The PDK used here is IHP SG13G2 with a modified .lib file: the timing, capacitance and power values were changed, while the .lef, .gds and wire RC files are unchanged. All results below are for the modified .lib, and differ from what the original PDK gives.

==> config.mk <==
export PLATFORM = ihp-sg13g2
export DESIGN_NAME = reward_eval
export DESIGN_NICKNAME = d
export VERILOG_FILES = /design/src/rtl/snn_pkg.sv /design/src/rtl/reward_cmp.sv /design/src/rtl/reward_eval.sv
export SDC_FILE = /design/constraint.sdc
export NUM_CORES = 1
export LEC_CHECK = 0
export ABC_AREA = 1
export BUFFER_PORTS_ARGS = -buffer_cell sg13g2_buf_2
export CAP_MARGIN = 20
export CORE_MARGIN = 20
export CORE_UTILIZATION = 30
export CTS_BUF_LIST = sg13g2_buf_8 sg13g2_buf_16
export DETAILED_ROUTE_END_ITERATION = 12
export LIB_FILES = /design/modified/sg13g2_stdcell_typ_1p20V_25C.lib
export PLACE_DENSITY_LB_ADDON = 0.2
export SLEW_MARGIN = 20
export SYNTH_ARGS = -nofsm -noshare
export SYNTH_HDL_FRONTEND = slang
export SYNTH_HIERARCHICAL = 1
export SYNTH_SLANG_ARGS = --single-unit
==> constraint.sdc <==
create_clock -name clk -period 3.3 [get_ports clk]
set_input_delay 0.495 -clock clk [delete_from_list [all_inputs] [get_ports clk]]
set_output_delay 0.495 -clock clk [all_outputs]
set_load 0.005 [all_outputs]
==> src/rtl/snn_pkg.sv <==
// Shared types and encodings for the reward evaluator.
package snn_pkg;

  localparam int DATA_W_DEF = 8;
  localparam int ACC_W_DEF  = 12;

  typedef enum logic [1:0] {
    ACCUM = 2'd0,
    EVAL  = 2'd1,
    HOLD  = 2'd2
  } state_t;

  localparam logic [1:0] REW_POS  = 2'b01;
  localparam logic [1:0] REW_NEG  = 2'b11;
  localparam logic [1:0] REW_ZERO = 2'b00;

endpackage

==> src/rtl/reward_cmp.sv <==
// Division-free reward decision: compares the window sum against target*N
// with a tolerance band of TOL*N.
module reward_cmp
  import snn_pkg::*;
#(
  parameter int DATA_W = DATA_W_DEF,
  parameter int ACC_W  = ACC_W_DEF,
  parameter int TOL    = 2
) (
  input  logic [ACC_W-1:0]  acc,
  input  logic [DATA_W-1:0] target,
  input  logic [4:0]        n,
  output logic [1:0]        reward
);

  // Wide enough that target*16 + TOL*16 never wraps.
  localparam int CW = ACC_W + DATA_W + 6;

  logic [CW-1:0] t_full;
  logic [CW-1:0] b_full;
  logic [CW-1:0] lo;
  logic [CW-1:0] hi;
  logic [CW-1:0] acc_x;

  always_comb begin
    t_full = CW'(target) * CW'(n);
    b_full = CW'(TOL) * CW'(n);
    lo     = (t_full > b_full) ? (t_full - b_full) : '0;
    hi     = t_full + b_full;
    acc_x  = CW'(acc);
    if (acc == '0) begin
      reward = REW_ZERO;
    end else if ((acc_x >= lo) && (acc_x <= hi)) begin
      reward = REW_POS;
    end else begin
      reward = REW_NEG;
    end
  end

endmodule

==> src/rtl/reward_eval.sv <==
// Windowed reward evaluator: sums N samples, compares the mean against a
// target, and offers a +1/0/-1 reward. Optional streak counter: REWARD_STREAK_EN.
//
// state | meaning
// ACCUM | accepting samples into the window sum
// EVAL  | window complete, reward being computed
// HOLD  | reward offered, waiting for rew_ready
module reward_eval
  import snn_pkg::*;
#(
  parameter int DATA_W = DATA_W_DEF,
  parameter int ACC_W  = ACC_W_DEF,
  parameter int TOL    = 2
) (
  input  logic              clk,
  input  logic              rst_n,
  input  logic              ena,
  input  logic [DATA_W-1:0] in_data,
  input  logic              in_valid,
  output logic              in_ready,
  input  logic [DATA_W-1:0] target,
  input  logic              target_we,
  input  logic [3:0]        win_len,
  output logic              rew_valid,
  input  logic              rew_ready,
  output logic [1:0]        reward,
  output logic [ACC_W-1:0]  acc_out,
  output logic [3:0]        streak
);

  state_t            state_q, state_d;
  logic [ACC_W-1:0]  acc_q, acc_d;
  logic [4:0]        cnt_q, cnt_d;
  logic [4:0]        n_q, n_d;
  logic [DATA_W-1:0] tgt_q, tgt_d;
  logic [DATA_W-1:0] shadow_q, shadow_d;
  logic [1:0]        reward_q, reward_d;
  logic [ACC_W-1:0]  acc_out_q, acc_out_d;
  logic              rew_valid_q, rew_valid_d;

  logic       accept;
  logic       first;
  logic [4:0] n_new;
  logic [1:0] cmp_reward;

  reward_cmp #(
    .DATA_W (DATA_W),
    .ACC_W  (ACC_W),
    .TOL    (TOL)
  ) u_cmp (
    .acc    (acc_q),
    .target (tgt_q),
    .n      (n_q),
    .reward (cmp_reward)
  );

  always_comb begin
    state_d     = state_q;
    acc_d       = acc_q;
    cnt_d       = cnt_q;
    n_d         = n_q;
    tgt_d       = tgt_q;
    shadow_d    = shadow_q;
    reward_d    = reward_q;
    acc_out_d   = acc_out_q;
    rew_valid_d = rew_valid_q;

    in_ready = rst_n & ena & (state_q == ACCUM);
    accept   = in_valid & in_ready;
    first    = (cnt_q == 5'd0);
    n_new    = (win_len == 4'd0) ? 5'd16 : {1'b0, win_len};

    if (ena) begin
      if (target_we) begin
        shadow_d = target;
      end
      case (state_q)
        ACCUM: begin
          if (accept) begin
            // Window parameters latch on the first sample; a same-cycle write wins.
            if (first) begin
              tgt_d = target_we ? target : shadow_q;
              n_d   = n_new;
            end
            acc_d = acc_q + ACC_W'(in_data);
            cnt_d = cnt_q + 5'd1;
            if (cnt_d == (first ? n_new : n_q)) begin
              state_d = EVAL;
            end
          end
        end
        EVAL: begin
          reward_d    = cmp_reward;
          acc_out_d   = acc_q;
          rew_valid_d = 1'b1;
          state_d     = HOLD;
        end
        HOLD: begin
          if (rew_ready) begin
            acc_d       = '0;
            cnt_d       = 5'd0;
            rew_valid_d = 1'b0;
            state_d     = ACCUM;
          end
        end
        default: state_d = ACCUM;
      endcase
    end
  end

  always_ff @(posedge clk or negedge rst_n) begin
    if (!rst_n) begin
      state_q     <= ACCUM;
      acc_q       <= '0;
      cnt_q       <= 5'd0;
      n_q         <= 5'd16;
      tgt_q       <= '0;
      shadow_q    <= '0;
      reward_q    <= REW_ZERO;
      acc_out_q   <= '0;
      rew_valid_q <= 1'b0;
    end else begin
      state_q     <= state_d;
      acc_q       <= acc_d;
      cnt_q       <= cnt_d;
      n_q         <= n_d;
      tgt_q       <= tgt_d;
      shadow_q    <= shadow_d;
      reward_q    <= reward_d;
      acc_out_q   <= acc_out_d;
      rew_valid_q <= rew_valid_d;
    end
  end

  assign rew_valid = rew_valid_q;
  assign reward    = reward_q;
  assign acc_out   = acc_out_q;

`ifdef REWARD_STREAK_EN
  logic [3:0] streak_q, streak_d;

  always_comb begin
    streak_d = streak_q;
    if (ena && (state_q == HOLD) && rew_ready) begin
      if (reward_q == REW_POS) begin
        streak_d = (streak_q == 4'd15) ? streak_q : streak_q + 4'd1;
      end else begin
        streak_d = 4'd0;
      end
    end
  end

  always_ff @(posedge clk or negedge rst_n) begin
    if (!rst_n) begin
      streak_q <= 4'd0;
    end else begin
      streak_q <= streak_d;
    end
  end

  assign streak = streak_q;
`else
  assign streak = 4'd0;
`endif

endmodule

==> ihp-sg13g2_excerpts/config.mk <==
# From ihp-sg13g2/config.mk (excerpt)
# A value set with ?= is a default, which the design's own settings replace.
export DONT_USE_CELLS += \
sg13g2_lgcp_1 \
sg13g2_sighold \
sg13g2_slgcp_1 \
sg13g2_dfrbp_2
export IO_PLACER_V ?= Metal2
export IO_PLACER_H ?= Metal3
export CORE_MARGIN ?= 17.5
export PLACE_DENSITY ?= 0.65
export MIN_ROUTING_LAYER    ?= Metal2
export MAX_ROUTING_LAYER    ?= Metal5
==> ihp-sg13g2_excerpts/tech.lef <==
# From ihp-sg13g2/lef/sg13g2_tech.lef (excerpt)
LAYER Metal1
  TYPE ROUTING ;
  DIRECTION HORIZONTAL ;
  PITCH 0.42 ;
  WIDTH 0.16 ;
END Metal1
LAYER Metal2
  TYPE ROUTING ;
  DIRECTION VERTICAL ;
  PITCH 0.48 ;
  WIDTH 0.20 ;
END Metal2
LAYER Metal3
  TYPE ROUTING ;
  DIRECTION HORIZONTAL ;
  PITCH 0.42 ;
  WIDTH 0.20 ;
END Metal3
LAYER Metal4
  TYPE ROUTING ;
  DIRECTION VERTICAL ;
  PITCH 0.48 ;
  WIDTH 0.20 ;
END Metal4
LAYER Metal5
  TYPE ROUTING ;
  DIRECTION HORIZONTAL ;
  PITCH 0.42 ;
  WIDTH 0.20 ;
END Metal5
# From ihp-sg13g2/lef/sg13g2_stdcell.lef (excerpt)
SITE CoreSite
  CLASS CORE ;
  SIZE 0.48 BY 3.78 ;
END CoreSite
==> ihp-sg13g2_excerpts/setRC.tcl <==
# From ihp-sg13g2/setRC.tcl (excerpt)
# Resistance in kohm and capacitance in pF, per um of wire. Final timing uses extracted values instead.
set_layer_rc -layer Metal2 -resistance 2.53519E-03 -capacitance 1.69121E-04
set_layer_rc -layer Metal3 -resistance 1.54329E-03 -capacitance 1.82832E-04
set_layer_rc -layer Metal4 -resistance 6.31424E-04 -capacitance 1.66454E-04
set_layer_rc -layer Metal5 -resistance 6.84051E-04 -capacitance 8.57431E-05
set_wire_rc -signal -resistance 2.07259E-03 -capacitance 1.73072E-04
set_wire_rc -clock -resistance 2.48603E-03 -capacitance 1.44812E-04
==> ihp-sg13g2_excerpts/modified/cells.lib <==
/* modified .lib (not the original values) */
/* An excerpt, not the whole library; the values are the modified ones that the flow read. Cells:
   for some kinds of gate, the type with the most instances after synthesis (run 1). It also covers
   part of the worst setup path after synthesis (run 1). Some of that path's arcs have their delay
   table, with only the index points near the path's slews and loads. Where several tables fit an
   arc's edges, the slowest sets its delay; tables that set no delay on this path are left out.
   Further tables are examples, with their first few index points only. Everything else is left out.
   */
/* /design/modified/sg13g2_stdcell_typ_1p20V_25C.lib (modified) */
library (sg13g2_stdcell_typ_1p20V_25C) {
  delay_model : table_lookup;
  capacitive_load_unit (1,pf);
  leakage_power_unit : "1pW";
  time_unit : "1ns";
  voltage_unit : "1V";
  nom_voltage : 1.2;
  power_lut_template (POWER_7x7ds1) {
    variable_1 : input_transition_time;
    variable_2 : total_output_net_capacitance;
  }
  lu_table_template (TIMING_DELAY_7x7ds1) {
    variable_1 : input_net_transition;
    variable_2 : total_output_net_capacitance;
  }
  power_lut_template (passive_POWER_7x1ds1) {
    variable_1 : input_transition_time;
  }
  cell (sg13g2_a21oi_1) {
    area : 9.072;
    cell_leakage_power : 247.27;
    pin (Y) {
      direction : "output";
      function : "!((A1*A2)+B1)";
      timing () {
        related_pin : "A1";
        timing_sense : negative_unate;
        timing_type : combinational;
        cell_rise (TIMING_DELAY_7x7ds1) {
          index_1 ("0.0186, 0.0966");
          index_2 ("0.001, 0.0234, 0.039");
          values ( \
            "0.0431574, 0.164407, 0.247237", \
            "0.066836, 0.194269, 0.277489" \
          );
        }
      }
    }
    pin (A1) {
      direction : "input";
      capacitance : 0.00316462;
    }
    pin (A2) {
      direction : "input";
      capacitance : 0.00320196;
    }
    pin (B1) {
      direction : "input";
      capacitance : 0.0030222;
    }
  }
  cell (sg13g2_and2_1) {
    area : 9.072;
    cell_leakage_power : 251.826;
    pin (X) {
      direction : "output";
      function : "(A*B)";
      timing () {
        related_pin : "A";
        timing_sense : positive_unate;
        timing_type : combinational;
        cell_rise (TIMING_DELAY_7x7ds1) {
          index_1 ("0.0186, 0.0966, 0.174");
          index_2 ("0.001, 0.0234");
          values ( \
            "0.0556899, 0.113469", \
            "0.0827292, 0.141326", \
            "0.100473, 0.159764" \
          );
        }
      }
    }
    pin (A) {
      direction : "input";
      capacitance : 0.00269511;
    }
    pin (B) {
      direction : "input";
      capacitance : 0.00268829;
    }
  }
  cell (sg13g2_buf_1) {
    area : 7.2576;
    cell_leakage_power : 108.111;
    pin (X) {
      direction : "output";
      function : "A";
    }
    pin (A) {
      direction : "input";
      capacitance : 0.00239919;
    }
  }
  cell (sg13g2_buf_8) {
    area : 23.5872;
    pin (X) {
      direction : "output";
      function : "A";
      timing () {
        related_pin : "A";
        timing_sense : positive_unate;
        timing_type : combinational;
        cell_rise (TIMING_DELAY_7x7ds1) {
          index_1 ("0.0186, 0.0966");
          index_2 ("0.001, 0.1872");
          values ( \
            "0.0519595, 0.119701", \
            "0.087121, 0.155956" \
          );
        }
      }
    }
    pin (A) {
      direction : "input";
      capacitance : 0.00907973;
    }
  }
  cell (sg13g2_dfrbpq_1) {
    area : 48.9888;
    cell_leakage_power : 929.139;
    pin (Q) {
      direction : "output";
      function : "IQ";
      timing () {
        related_pin : "CLK";
        timing_sense : non_unate;
        timing_type : rising_edge;
        cell_fall (TIMING_DELAY_7x7ds1) {
          index_1 ("0.0186, 0.0966");
          index_2 ("0.001, 0.0234, 0.039");
          values ( \
            "0.146571, 0.198662, 0.231544", \
            "0.182299, 0.23451, 0.267523" \
          );
        }
      }
    }
    pin (CLK) {
      direction : "input";
      capacitance : 0.00335131;
      internal_power () {
        rise_power (passive_POWER_7x1ds1) {
          index_1 ("0.0186, 0.0966, 0.174");
          values ( \
            "0.00938978, 0.00906142, 0.00908386" \
          );
        }
      }
    }
    pin (D) {
      direction : "input";
      capacitance : 0.00171774;
    }
    pin (RESET_B) {
      direction : "input";
      capacitance : 0.00615486;
    }
    ff (IQ,IQN) {
      clear : "RESET_B'";
      clocked_on : "CLK";
      next_state : "D";
    }
  }
  cell (sg13g2_inv_1) {
    area : 5.4432;
    cell_leakage_power : 131.047;
    pin (Y) {
      direction : "output";
      function : "!(A)";
    }
    pin (A) {
      direction : "input";
      capacitance : 0.00312552;
    }
  }
  cell (sg13g2_inv_2) {
    area : 7.2576;
    pin (Y) {
      direction : "output";
      function : "!(A)";
      timing () {
        related_pin : "A";
        timing_sense : negative_unate;
        timing_type : combinational;
        cell_fall (TIMING_DELAY_7x7ds1) {
          index_1 ("0.0186, 0.0966");
          index_2 ("0.001, 0.0468, 0.078");
          values ( \
            "0.0198982, 0.0824169, 0.122079", \
            "0.0393508, 0.134836, 0.178296" \
          );
        }
      }
    }
    pin (A) {
      direction : "input";
      capacitance : 0.00618562;
    }
  }
  cell (sg13g2_mux2_1) {
    area : 18.144;
    cell_leakage_power : 305.46;
    pin (X) {
      direction : "output";
      function : "(!S*A0)+(S*A1)";
      timing () {
        related_pin : "A0";
        timing_sense : positive_unate;
        timing_type : combinational;
        cell_fall (TIMING_DELAY_7x7ds1) {
          index_1 ("0.0186, 0.0966, 0.174");
          index_2 ("0.001, 0.0234, 0.039");
          values ( \
            "0.0855232, 0.151022, 0.184002", \
            "0.113329, 0.179788, 0.212932", \
            "0.134394, 0.202849, 0.236254" \
          );
        }
      }
    }
    pin (A0) {
      direction : "input";
      capacitance : 0.00283616;
    }
    pin (A1) {
      direction : "input";
      capacitance : 0.0029423;
    }
    pin (S) {
      direction : "input";
      capacitance : 0.00515132;
    }
  }
  cell (sg13g2_nand2_1) {
    area : 7.2576;
    cell_leakage_power : 121.868;
    pin (Y) {
      direction : "output";
      function : "!(A*B)";
      internal_power () {
        related_pin : "B";
        rise_power (POWER_7x7ds1) {
          index_1 ("0.0186, 0.0966");
          index_2 ("0.001, 0.0234");
          values ( \
            "0.00278132, 0.00299168", \
            "0.0025638, 0.00279759" \
          );
        }
      }
    }
    pin (A) {
      direction : "input";
      capacitance : 0.00277049;
    }
    pin (B) {
      direction : "input";
      capacitance : 0.002859;
    }
  }
  cell (sg13g2_nand2_2) {
    area : 10.8864;
    pin (Y) {
      direction : "output";
      function : "!(A*B)";
      timing () {
        related_pin : "A";
        timing_sense : negative_unate;
        timing_type : combinational;
        cell_rise (TIMING_DELAY_7x7ds1) {
          index_1 ("0.0186, 0.0966");
          index_2 ("0.001, 0.0468");
          values ( \
            "0.0145158, 0.0615521", \
            "0.02767, 0.0918399" \
          );
        }
      }
    }
    pin (A) {
      direction : "input";
      capacitance : 0.00536796;
    }
    pin (B) {
      direction : "input";
      capacitance : 0.0054846;
    }
  }
  cell (sg13g2_nor2_1) {
    area : 7.2576;
    cell_leakage_power : 153.408;
    pin (Y) {
      direction : "output";
      function : "!(A+B)";
      timing () {
        related_pin : "B";
        timing_sense : negative_unate;
        timing_type : combinational;
        cell_fall (TIMING_DELAY_7x7ds1) {
          index_1 ("0.0186, 0.0966");
          index_2 ("0.001, 0.0234, 0.039");
          values ( \
            "0.0151377, 0.050881, 0.0746656", \
            "0.0298056, 0.0826489, 0.108462" \
          );
        }
      }
    }
    pin (A) {
      direction : "input";
      capacitance : 0.00337515;
    }
    pin (B) {
      direction : "input";
      capacitance : 0.00324016;
    }
  }
  cell (sg13g2_o21ai_1) {
    area : 9.072;
    cell_leakage_power : 235.55;
    pin (Y) {
      direction : "output";
      function : "!((A1+A2)*B1)";
      timing () {
        related_pin : "A1";
        timing_sense : negative_unate;
        timing_type : combinational;
        cell_rise (TIMING_DELAY_7x7ds1) {
          index_1 ("0.0186, 0.0966, 0.174");
          index_2 ("0.001, 0.0234");
          values ( \
            "0.0528048, 0.176665", \
            "0.0753252, 0.202265", \
            "0.0899684, 0.224174" \
          );
        }
      }
    }
    pin (A1) {
      direction : "input";
      capacitance : 0.0028321;
    }
    pin (A2) {
      direction : "input";
      capacitance : 0.0028061;
    }
    pin (B1) {
      direction : "input";
      capacitance : 0.00269609;
    }
  }
  cell (sg13g2_or2_1) {
    area : 9.072;
    cell_leakage_power : 222.896;
    pin (X) {
      direction : "output";
      function : "(A+B)";
      timing () {
        related_pin : "A";
        timing_sense : positive_unate;
        timing_type : combinational;
        cell_rise (TIMING_DELAY_7x7ds1) {
          index_1 ("0.0186, 0.0966");
          index_2 ("0.001, 0.0234, 0.039");
          values ( \
            "0.038893, 0.0844153, 0.114384", \
            "0.064536, 0.110419, 0.140425" \
          );
        }
      }
    }
    pin (A) {
      direction : "input";
      capacitance : 0.00234531;
    }
    pin (B) {
      direction : "input";
      capacitance : 0.00218226;
    }
  }
  cell (sg13g2_tielo) {
    area : 7.2576;
    cell_leakage_power : 119.745;
    pin (L_LO) {
      direction : "output";
      function : "0";
    }
  }
  cell (sg13g2_xnor2_1) {
    area : 14.5152;
    cell_leakage_power : 292.15;
    pin (Y) {
      direction : "output";
      function : "!(A^B)";
      internal_power () {
        related_pin : "B";
        rise_power (POWER_7x7ds1) {
          index_1 ("0.0186, 0.0966");
          index_2 ("0.001, 0.0234");
          values ( \
            "0.0109774, 0.0109318", \
            "0.0105121, 0.0107297" \
          );
        }
      }
    }
    pin (A) {
      direction : "input";
      capacitance : 0.00573423;
    }
    pin (B) {
      direction : "input";
      capacitance : 0.00519008;
    }
  }
  cell (sg13g2_xor2_1) {
    area : 14.5152;
    pin (X) {
      direction : "output";
      function : "(A^B)";
      timing () {
        related_pin : "A";
        timing_sense : positive_unate;
        timing_type : combinational;
        when : "!B";
        cell_fall (TIMING_DELAY_7x7ds1) {
          index_1 ("0.0186, 0.0966");
          index_2 ("0.001, 0.0234");
          values ( \
            "0.0552238, 0.0939897", \
            "0.0734467, 0.112851" \
          );
        }
      }
    }
    pin (A) {
      direction : "input";
      capacitance : 0.00586018;
    }
    pin (B) {
      direction : "input";
      capacitance : 0.00523832;
    }
  }
}
# results with the modified .lib
After elaboration in Yosys (flattened, before gate mapping)
Cells that the tools add are included.
W data, S select, Z words.
- add/subtract/negate cells: 4
- multipliers: 1
- $lt $le $gt $ge: 3
- eq/ne operators: 6
- mux-type cells: 18
- bitwise logic cells: 3
- reduce and logical (&&, ||, !) cells: 13
- operators with widths (kind ; count):
    $ge A12 B26 Y1 ; 1
    $le A12 B26 Y1 ; 1
    $mux W26 ; 1
    $mux W12 ; 2
    $pmux W12 S2 ; 1
    $mux W5 ; 4
    $add A13 B6 Y14 ; 1
    $sub A13 B6 Y14 ; 1
    $gt A13 B6 Y1 ; 1
    $mul A8 B5 Y13 ; 1
    $add A12 B8 Y12 ; 1
    $logic_not A12 Y1 ; 1
    $reduce_and A4 Y1 ; 3
    $mux W2 ; 5
    $pmux W5 S2 ; 1
    $mux W8 ; 1
    $pmux W2 S3 ; 1
    $reduce_and A3 Y1 ; 2
    $add A5 B1 Y5 const B ; 1
    $eq A5 B5 Y1 ; 1
    $logic_not A5 Y1 ; 1
    $logic_not A4 Y1 ; 1
    $ne A2 B2 Y1 const B ; 2
    $reduce_bool A2 Y1 ; 2
    other kinds (9) ; 11
- bits in registers: 55
- bits of input ports: 26
- output and inout port bits: 20
- logic and storage cells: 57

Longest topological paths before layout
Gate-level depths: netlist (run 1).
- depth after elaboration: 7
- gate-level depth with buffers: 38
- mapped depth without buffers: 38

Modules after synthesis
Netlist (run 1), hierarchy kept.
- modules (own cells, without submodules) (module ; instances ; cells an instance ; area each (um^2) ; sequential area each (um^2)):
    reward_eval ; 1 ; 302 ; 4893.3 ; 2694.4
    reward_cmp ; 1 ; 445 ; 4144.1 ; 0.0

Worst setup path after synthesis (run 1)
Ideal clock, no wire load.
- path kind: register -> register
- from: register n_q[4]
- to: register reward_q[1], in the netlist reward[1]
- arrival time: 1.820 ns
- required time: 3.185 ns
- slack: 1.365 ns
- stages on the path, launching flop included: 29
- buffers on the path: 1
- period minus slack after synthesis: 1.935 ns
- path through: dfrbpq_1 -> inv_1 -> buf_8 -> nand2_2 -> xor2_1 -> xnor2_1 -> xnor2_1 -> xor2_1 -> xor2_1 -> xnor2_1 -> xnor2_1 -> inv_1 -> xnor2_1 -> inv_4 -> nor2_2 -> nand3_1 -> or2_1 -> xnor2_1 -> nor2_1 -> nor2_1 -> nor2b_1 -> nor2b_1 -> nor2b_1 -> nor2b_2 -> nor2b_2 -> nand2_2 -> nand2_2 -> inv_2 -> mux2_1
- longest elaborated chain between the ends: 7
- ends and longest elaborated chain (item ; line ; text):
    from (decl) ; reward_eval.sv:34 ; logic [4:0] n_q, n_d;
    from (signal assigned) ; reward_eval.sv:126 ; n_q <= n_d;
    $mul A8 B5 Y13 ; reward_cmp.sv:26 ; t_full = CW'(target) * CW'(n);
    $sub A13 B6 Y14 / $gt A13 B6 Y1 (equally long branches) ; reward_cmp.sv:28 ; lo = (t_full > b_full) ? (t_full - b_full) : '0;
    $mux W26 ; reward_cmp.sv:28 ;
    $ge A12 B26 Y1 ; reward_cmp.sv:33 ; end else if ((acc_x >= lo) && (acc_x <= hi)) begin
    $logic_and A1 B1 Y1 * ; reward_cmp.sv:33 ;
    $mux W2 * ; reward_cmp.sv:33 ;
    $mux W2 * ; reward_cmp.sv:31 ; if (acc == '0) begin
    via cmp_reward[1] ; reward_eval.sv:44 ; logic [1:0] cmp_reward;
    to (signal assigned) ; reward_eval.sv:129 ; reward_q <= reward_d;
    to (decl) ; reward_eval.sv:37 ; logic [1:0] reward_q, reward_d;
The timed path passes the listed nets; every way through them passes the cells marked *.
A chain may end at the register's enable or synchronous reset.

Worst setup path after layout (run 1)
Same ends and word-level chain as after synthesis.

Use of the excerpt's cells after synthesis (run 1)
- instances and area (cell type ; count ; total area (um^2)):
    nand2_1 ; 185 ; 1342.7
    inv_1 ; 77 ; 419.1
    o21ai_1 ; 71 ; 644.1
    xnor2_1 ; 66 ; 958.0
    nor2_1 ; 63 ; 457.2
    dfrbpq_1 ; 55 ; 2694.4
    nand2_2 ; 27 ; 293.9
    xor2_1 ; 22 ; 319.3
    mux2_1 ; 13 ; 235.9
    a21oi_1 ; 12 ; 108.9
    buf_1 ; 10 ; 72.6
    inv_2 ; 4 ; 29.0
    buf_8 ; 3 ; 70.8
    or2_1 ; 3 ; 27.2
    and2_1 ; 2 ; 18.1
    tielo ; 1 ; 7.3
    other types (18) ; 133 ; 1338.8
    all cells ; 747 ; 9037.3

Cell delays on the worst setup path before layout (run 1)
Ideal clock, no wire load.
- path kind: register -> register
- clock arrival at the launching flip-flop: 0.0000 ns
- arcs (cell type ; timing arc ; transitions ; slew at the input (ns) ; fanout ; load (pF) ; cell delay (ns)):
    dfrbpq_1 ; CLK->Q ; rise->fall ; 0.0000 ; 2 ; 0.0058 ; 0.1493
    inv_1 ; A->Y ; fall->rise ; 0.0269 ; 3 ; 0.0153 ; 0.0750
    buf_8 ; A->X ; rise->rise ; 0.0807 ; 10 ; 0.0372 ; 0.0933
    nand2_2 ; A->Y ; rise->fall ; 0.0321 ; 2 ; 0.0090 ; 0.0351
    xor2_1 ; A->X ; fall->fall ; 0.0332 ; 2 ; 0.0084 ; 0.0714
    xnor2_1 ; B->Y ; fall->fall ; 0.0441 ; 2 ; 0.0073 ; 0.0682
    xnor2_1 ; B->Y ; fall->rise ; 0.0415 ; 2 ; 0.0083 ; 0.0627
    xor2_1 ; B->X ; rise->rise ; 0.0649 ; 3 ; 0.0114 ; 0.0970
    xor2_1 ; B->X ; rise->rise ; 0.0775 ; 1 ; 0.0052 ; 0.0775
    xnor2_1 ; B->Y ; rise->rise ; 0.0454 ; 3 ; 0.0113 ; 0.0753
    xnor2_1 ; B->Y ; rise->rise ; 0.0789 ; 3 ; 0.0098 ; 0.0781
    inv_1 ; A->Y ; rise->fall ; 0.0742 ; 1 ; 0.0057 ; 0.0562
    (+5 left out) ; - ; - ; - ; - ; - ; -
    xnor2_1 ; B->Y ; fall->rise ; 0.0337 ; 2 ; 0.0061 ; 0.0526
    nor2_1 ; B->Y ; rise->fall ; 0.0564 ; 1 ; 0.0032 ; 0.0265
    nor2_1 ; B->Y ; fall->rise ; 0.0268 ; 1 ; 0.0026 ; 0.0325
    nor2b_1 ; B_N->Y ; rise->rise ; 0.0286 ; 1 ; 0.0033 ; 0.0620
    nor2b_1 ; A->Y ; rise->fall ; 0.0322 ; 1 ; 0.0032 ; 0.0214
    nor2b_1 ; A->Y ; fall->rise ; 0.0169 ; 1 ; 0.0065 ; 0.0464
    nor2b_2 ; A->Y ; rise->fall ; 0.0495 ; 1 ; 0.0061 ; 0.0243
    nor2b_2 ; A->Y ; fall->rise ; 0.0192 ; 1 ; 0.0057 ; 0.0310
    nand2_2 ; B->Y ; rise->fall ; 0.0298 ; 1 ; 0.0053 ; 0.0330
    nand2_2 ; A->Y ; fall->rise ; 0.0211 ; 1 ; 0.0063 ; 0.0204
    inv_2 ; A->Y ; rise->fall ; 0.0255 ; 1 ; 0.0028 ; 0.0242
    mux2_1 ; A0->X ; fall->fall ; 0.0139 ; 1 ; 0.0017 ; 0.0860
- arrival time: 1.8199 ns
- required time: 3.1854 ns
- slack: 1.3655 ns

# results with the modified .lib
==> results.md, run 1 <==
* R2r startpoint: n_q[4]
* Slew Limit Fails at 0
* Yosys warning count at 4
* Min-Delay Path Depth at 2
* CP delay by family, top: simple AND/OR/NAND/NOR gates
* Final cycle utilization of the critical path at 0.679
* Slew headroom at 0.892
* Crit Path Class: reg -> reg
* Sink Count at 55
* Status: finished clean
* Gate power share at 0.619
* Pins over their fanout limit at 0
* Overall power at 4.36 mW
* Slew @ Worst Pin at 0.270 ns
* Vias in the first global route at 4,627
* Nets@finish at roughly 840
* Flop pwr share at 0.276
* Clock skew at 0.00416 ns
* Peak Freq at 446 MHz
* Worst Path Buf+Inv at 7
* Die area at 45,600 sq um
* CTS Buffer Depth at 2
* Initial Util at 0.307
* CP startpoint kind: flop
* N_taps at 0
* Clk root buf: buf_8
* Routed wire per std cell at 19.9 um
* Synth-to-layout area growth at 6.40%
* Cts hold-fix bufs at 0
* Antenna Nets Post-Route at 0
* Area share of the largest cell type after synthesis at 0.298
* Pin count of the biggest net entering global routing at 9
* Hold Crit Start: acc_out[4]
* Clock network fraction of total power at 0.105
* Post-CTS resize count at 0
* Inserted Diodes at 0
* DRT iter0 DRCs at 94
* Post-synthesis area per instance at 12.1 sq um
* Flop-to-flop setup slack at approximately 1.1 ns
* Overflow after GRT at 0
* Post-Syn Area at 9040 sq um
* WHS Endpoint: acc_out[4]
* CTS buffer count at 9
* Unrepaired setup endpoints after global routing: false
* Crit. End Element: flop
* Synth cell types at 34
* Crit-path max FO at 8
* Postcts setup bufs at 0
* Die Y at 214 um
* Total track usage at 0.0488
* Clk Latency, worst-skew pair at 0.17 ns
* Slowest-stage cell, CP: buf_1
* Sequential share of the synthesized area at 0.298
* Final WL at 16,100 um
* Critical Path AT at 2.30 ns
* Ranking of synthesized cells by area: dfrbpq_1 (30%), nand2_1 (15%), xnor2_1 (11%), o21ai_1 (7.1%), nor2_1 (5.1%)
* CTS tree: done
* Initial antenna violation count at 0
* Worst r2r dst: reward[1]
* Internal Pwr Total at 2.71 mW
* CTS clk-pin slew, worst paths at around 0.030 ns
* Metal4 WL at 58 um
* Worst path max stage delay at roughly 0.21 ns
* Fin. Hold Viols at 0
* Metal3 routed WL at 7650 um
* Req. time, crit path at 3.36 ns
* Largest area contributor in the netlist: dfrbpq_1
* H-tree depth at 3
* Sw Ratio at 0.377
* CP most frequent cell: inv_1
* Leak pwr at 2570 nW
* Max-cap violations at 0
* Min-delay worst type: reg -> reg
* Layout cell share with drive strength beyond 1 at 0.123
* Register bit total from synthesis at 55
* Reg2Reg Depth at 29
* DRC errors left at 0
* DR pass1 iterations at 4
* Cells after synthesis at between 700 and 800
* Core box area at 29,500 sq um
* Dpl hpwl at 13,500 um
* NetSw at 1.64 mW
* Row Count at 45
* Die width at roughly 210 um
* Sum Neg Setup Slack at 0 ns
* Io pins at 46
* Metal2 Routed Length at 8410 um
* Final GP Congestion at roughly 0.5
* First-pass GRT wire length at 26,400 um
* VDD IR max at 23.2 mV
* PD cells at about 450 nW/um^2
* Final min period at 2.24 ns
* Post-Layout Cell Count at 810
* Vias/cell at 5.52
* Vias at 4,473
* Placed insts at 800
* Port bufs at slightly above 40
* Setup-failing EPs final at 0
-- worst max-delay path by stage --
| stage | from | end | slack, ns | cells past startpoint |
|---|---|---|---|---|
| floorplan | n_q[4] | reward[1] | 1.37 | 28 |
| finish | n_q[4] | reward[1] | 1.06 | 29 |
| global route | n_q[3] | reward[1] | 0.79 | 29 |
| detailed placement | n_q[4] | reward[1] | 1.06 | 29 |
| CTS | n_q[4] | reward[1] | 1.04 | 29 |
| global placement | n_q[4] | reward[1] | 1.05 | 29 |
-- metal layers --
layer / share of wire / global-route usage / vias to the layer above
Metal1: - / - / 2510
Metal4: 0.0036 / 0 / 0
Metal2: 0.52 / 0.111 / 1949
Metal3: 0.47 / 0.0863 / 14
Metal5: 0 / 0 / -
-- state kept, by name, summed over array words and instances, names as in the netlist --
signal and flops:
acc_q 12, state_q 2, shadow_q 8, reward 2
acc_out 12, n_q 5, tgt_q 8, cnt_q 5
rew_valid 1
-- worst min-delay path: stages (launching register included) --
cell	delay, ns
dfrbpq_1	0.17
nand2_1	0.03
o21ai_1	0.03
-- cell usage in the layout, fill, tap and decap left out, drive strengths merged, types with 3 or more instances in the layout --
| cell | instances |
|---|---|
| a21oi | 13 |
| a22oi | 5 |
| nor2b | 32 |
| mux2 | 13 |
| dfrbpq | 55 |
| nand2 | 212 |
| nor4 | 3 |
| nor2 | 72 |
| or2 | 3 |
| xnor2 | 66 |
| o21ai | 71 |
| nand3 | 35 |
| buf | 76 |
| nand4 | 6 |
| xor2 | 22 |
| tielo | 4 |
| nor3 | 7 |
| nand2b | 25 |
| inv | 85 |
-- cells in the mapped netlist (all sizes together) --
library cell  count
nor4              3
xnor2            66
o21ai            71
buf              17
mux2             13
nor2b            32
and2              2
or2               3
nand3b            2
nand4             6
nand2           212
a21oi            13
nand2b           25
nor2             72
nor3              7
and3              1
dfrbpq           55
a22oi             5
tielo             1
nand3            35
xor2             22
inv              84
-- metrics by stage --
| step | hold slack (ns) | area [sq um] | worst slack, ns | utilization |
|---|---|---|---|---|
| floorplan | 0.242 | 9060 | 1.37 | - |
| global placement | 0.247 | 9400 | 1.05 | 0.319 |
| detailed placement | 0.249 | 9400 | 1.06 | 0.319 |
| CTS | 0.258 | 9620 | 1.04 | 0.326 |
| global route | 0.273 | 9620 | 0.795 | 0.326 |
| finish | 0.256 | 9620 | 1.06 | 0.326 |
-- layout make-up --
| class | count | area (sq um) |
|---|---|---|
| fill | 2033 | 19900 |
| multi-input combinational | 590 | 5630 |
| sequential | 55 | 2690 |
| timing repair buffer | 67 | 561 |
| inverter | 84 | 488 |
| clock buffer | 9 | 212 |
| tie | 4 | 29.0 |
| clock inverter | 1 | 5.44 |
-- power by group through the flow --
stage / logic, mW / registers [mW] / clock network, mW
floorplan: 2.38 / 1.15 / 0
global placement: 2.72 / 1.22 / 0
detailed placement: 2.72 / 1.22 / 0
CTS: 2.72 / 1.21 / 0.467
global route: 3.05 / 1.23 / 0.492
finish: 2.70 / 1.20 / 0.457
-- cells by family after synthesis --
group	synth area share
AO/OA/AOI/OAI	0.0909
XOR/XNOR	0.141
buffers and inverters	0.0785
flip-flops	0.298
multiplexers	0.0261
other	0.000803
AND/OR/NAND/NOR	0.364
Power figures use the tool's default switching activity.
==> run 2, diff against run 1 <==
==> constraint.sdc (replaced) <==
create_clock -name clk -period 1.82 [get_ports clk]
set_input_delay 0.273 -clock clk [delete_from_list [all_inputs] [get_ports clk]]
set_output_delay 0.273 -clock clk [all_outputs]
set_load 0.005 [all_outputs]
# results with the modified .lib
==> results.md, run 2 (synthesized netlist as in run 1, its figures left out) <==
* Flop-to-flop setup slack at -0.20 ns
* Metal3 routed WL at between 7000 and 8000 um
* Post-route cell area at 10,700 sq um
* Vias/cell at 5.09
* Setup-failing EPs final at 1
* Metal4 WL at around 190 um
* NetSw at 3.23 mW
* Routed wire per std cell at 18.0 um
* Dpl hpwl at between 10,000 and 15,000 um
* Fin. Hold Viols at 0
* Internal Pwr Total at between 5 and 6 mW
* Total track usage at 0.0521
* Flop pwr share at 0.243
* Crit. End Element: flop
* CP startpoint kind: flop
* Die width at approximately 210 um
* Pre-CTS WS at -0.219 ns
* Io pins at 46
* VDD IR max at 28.2 mV
* Hold Crit Start: acc_out[11]
* H-tree depth at 3
* Pin count of the biggest net entering global routing at 9
* Crit Path Class: reg -> reg
* Die area at 45,600 sq um
* Min-delay worst type: reg -> reg
* Crit-path max FO at 6
* Clock skew at 0.00519 ns
* Unrepaired setup endpoints after global routing: true
* Vias in the first global route at 5,075
* Final min period at ~2 ns
* Inserted Diodes at 0
* Cts hold-fix bufs at 0
* Overflow after GRT at 0
* Gate power share at 0.661
* Row Count at 45
* PD cells at 823 nW/um^2
* Initial antenna violation count at 0
* CTS clk-pin slew, worst paths at 0.03 ns
* Sink Count at between 50 and 60
* Status: finished with violations
* Slew @ Worst Pin at 0.274 ns
* N_taps at 0
* CTS Buffer Depth at 2
* Worst hold slack at 0.255 ns
* Clk Latency, worst-skew pair at 0.17 ns
* Final GP Congestion at 0.499
* Failing checks: negative setup slack
* Die Y at 214 um
* Initial Util at 0.307
* Metal2 Routed Length at 9040 um
* Commonest non-fill, non-tap cell in the layout: nand2_1
* Antenna Nets Post-Route at 0
* DRC errors left at 0
* DR pass1 iterations at 4
* Clock network fraction of total power at 0.096
* Slew Limit Fails at 0
* Min-Delay Path Depth at 2
* Leak pwr at 2420 nW
* Synth-to-layout area growth at 18.8%
* Slew headroom at 0.891
* Sw Ratio at 0.366
* Sum Neg Setup Slack at -0.202 ns
* DRT iter0 DRCs at 131
* Worst r2r dst: reward[1]
* Setup ws final at -0.202 ns
* Nets@finish at between 900 and 1k
* Reg area at 2710 sq um
* CTS buffer count at 9
* Final WL at 17,100 um
* Max-cap violations at 0
* Reg2Reg Depth at 27
* Req. time, crit path at 1.88 ns
* Port bufs at 41
* Placed Instance Area at 10,300 sq um
* R2r startpoint: n_q[3]
* Commonest cells after routing, fill and taps aside: nand2_1 (179), buf_1 (151), inv_1 (81)
* Vias at 4,842
* Layout cell share with drive strength beyond 1 at 0.142
* Pins over their fanout limit at 0
* Filler cells at 2,008
* Multi-input gate area at around 5700 sq um
* Overall power at 8.83 mW
* CTS tree: done
* Final cycle utilization of the critical path at 1.11
* Peak Freq at 494 MHz
* Critical Path AT at 2.08 ns
* Clk root buf: buf_8
* Core box area at slightly below 30,000 sq um
* First-pass GRT wire length at 28,300 um
* WHS Endpoint: acc_out[11]
## run 2: changes by cell type in the layout (fill, tap and decap cells not counted), sizes merged
cell  previous run  this run
buf             76       211
inv             85        91
## run 2: power groups by stage
stage / logic [mW] / registers (mW) / clock network (mW)
after floorplan: 4.32 / 2.09 / 0
after detailed placement: 5.68 / 2.16 / 0
after CTS: 5.77 / 2.15 / 0.874
after global routing: 6.56 / 2.20 / 0.915
final: 5.84 / 2.15 / 0.844
after global placement: 5.68 / 2.16 / 0
## run 2: worst max path at each step
stage / startpoint / endpoint / slack (ns)
after floorplan: n_q[4] / reward[1] / -0.07
after global placement: tgt_q[1] / reward[1] / -0.18
after detailed placement: n_q[4] / reward[1] / -0.22
after CTS: n_q[2] / reward[1] / -0.19
after global routing: n_q[3] / reward[1] / -0.40
final: n_q[3] / reward[1] / -0.20
## run 2: worst max-delay path: stages (launching register included)
cell	delay [ns]
dfrbpq_2	0.21
nand2_2	0.07
buf_1	0.08
nand2_1	0.03
a21oi_2	0.06
xnor2_1	0.08
xnor2_1	0.11
nor2_2	0.04
o21ai_1	0.13
buf_1	0.10
nand2_1	0.06
nor2_2	0.04
nor2_1	0.03
nand2_1	0.03
nand2_1	0.05
o21ai_1	0.11
xnor2_1	0.11
buf_1	0.09
nand2b_1	0.06
xnor2_1	0.07
nor2_1	0.04
a21oi_1	0.03
nor2b_2	0.06
nor2b_2	0.04
nand2_2	0.03
nand2_2	0.02
inv_2	0.03
mux2_1	0.09
## run 2: timing repair
action / CTS / global route
setup buffers: 9 / 9
setup endpoints to repair: 1 / 1
hold endpoints to repair: 0 / 0
pin swaps: 20 / 35
gates resized for setup: 16 / 9
## run 2: cell type report
class | instances | area share
clock buffers | 9 | 0.0198
clock inverters | 7 | 0.00355
repair buffers | 202 | 0.146
tie cells | 4 | 0.00270
flip-flops and latches | 55 | 0.252
multi-input cells | 590 | 0.530
inverters | 84 | 0.0463
## run 2: routing by layer
metal	part of all wire	vias up	global-route usage
Metal5	0	-	0
Metal4	0.011	0	0
Metal3	0.46	40	0.0897
Metal2	0.53	2024	0.122
Metal1	-	2778	-
## run 2: through the flow
step / util / cells
finish: 0.364 / 951
global route: 0.364 / 951
CTS: 0.361 / 942
detailed placement: 0.349 / 917
global placement: 0.349 / 917
floorplan: - / 750
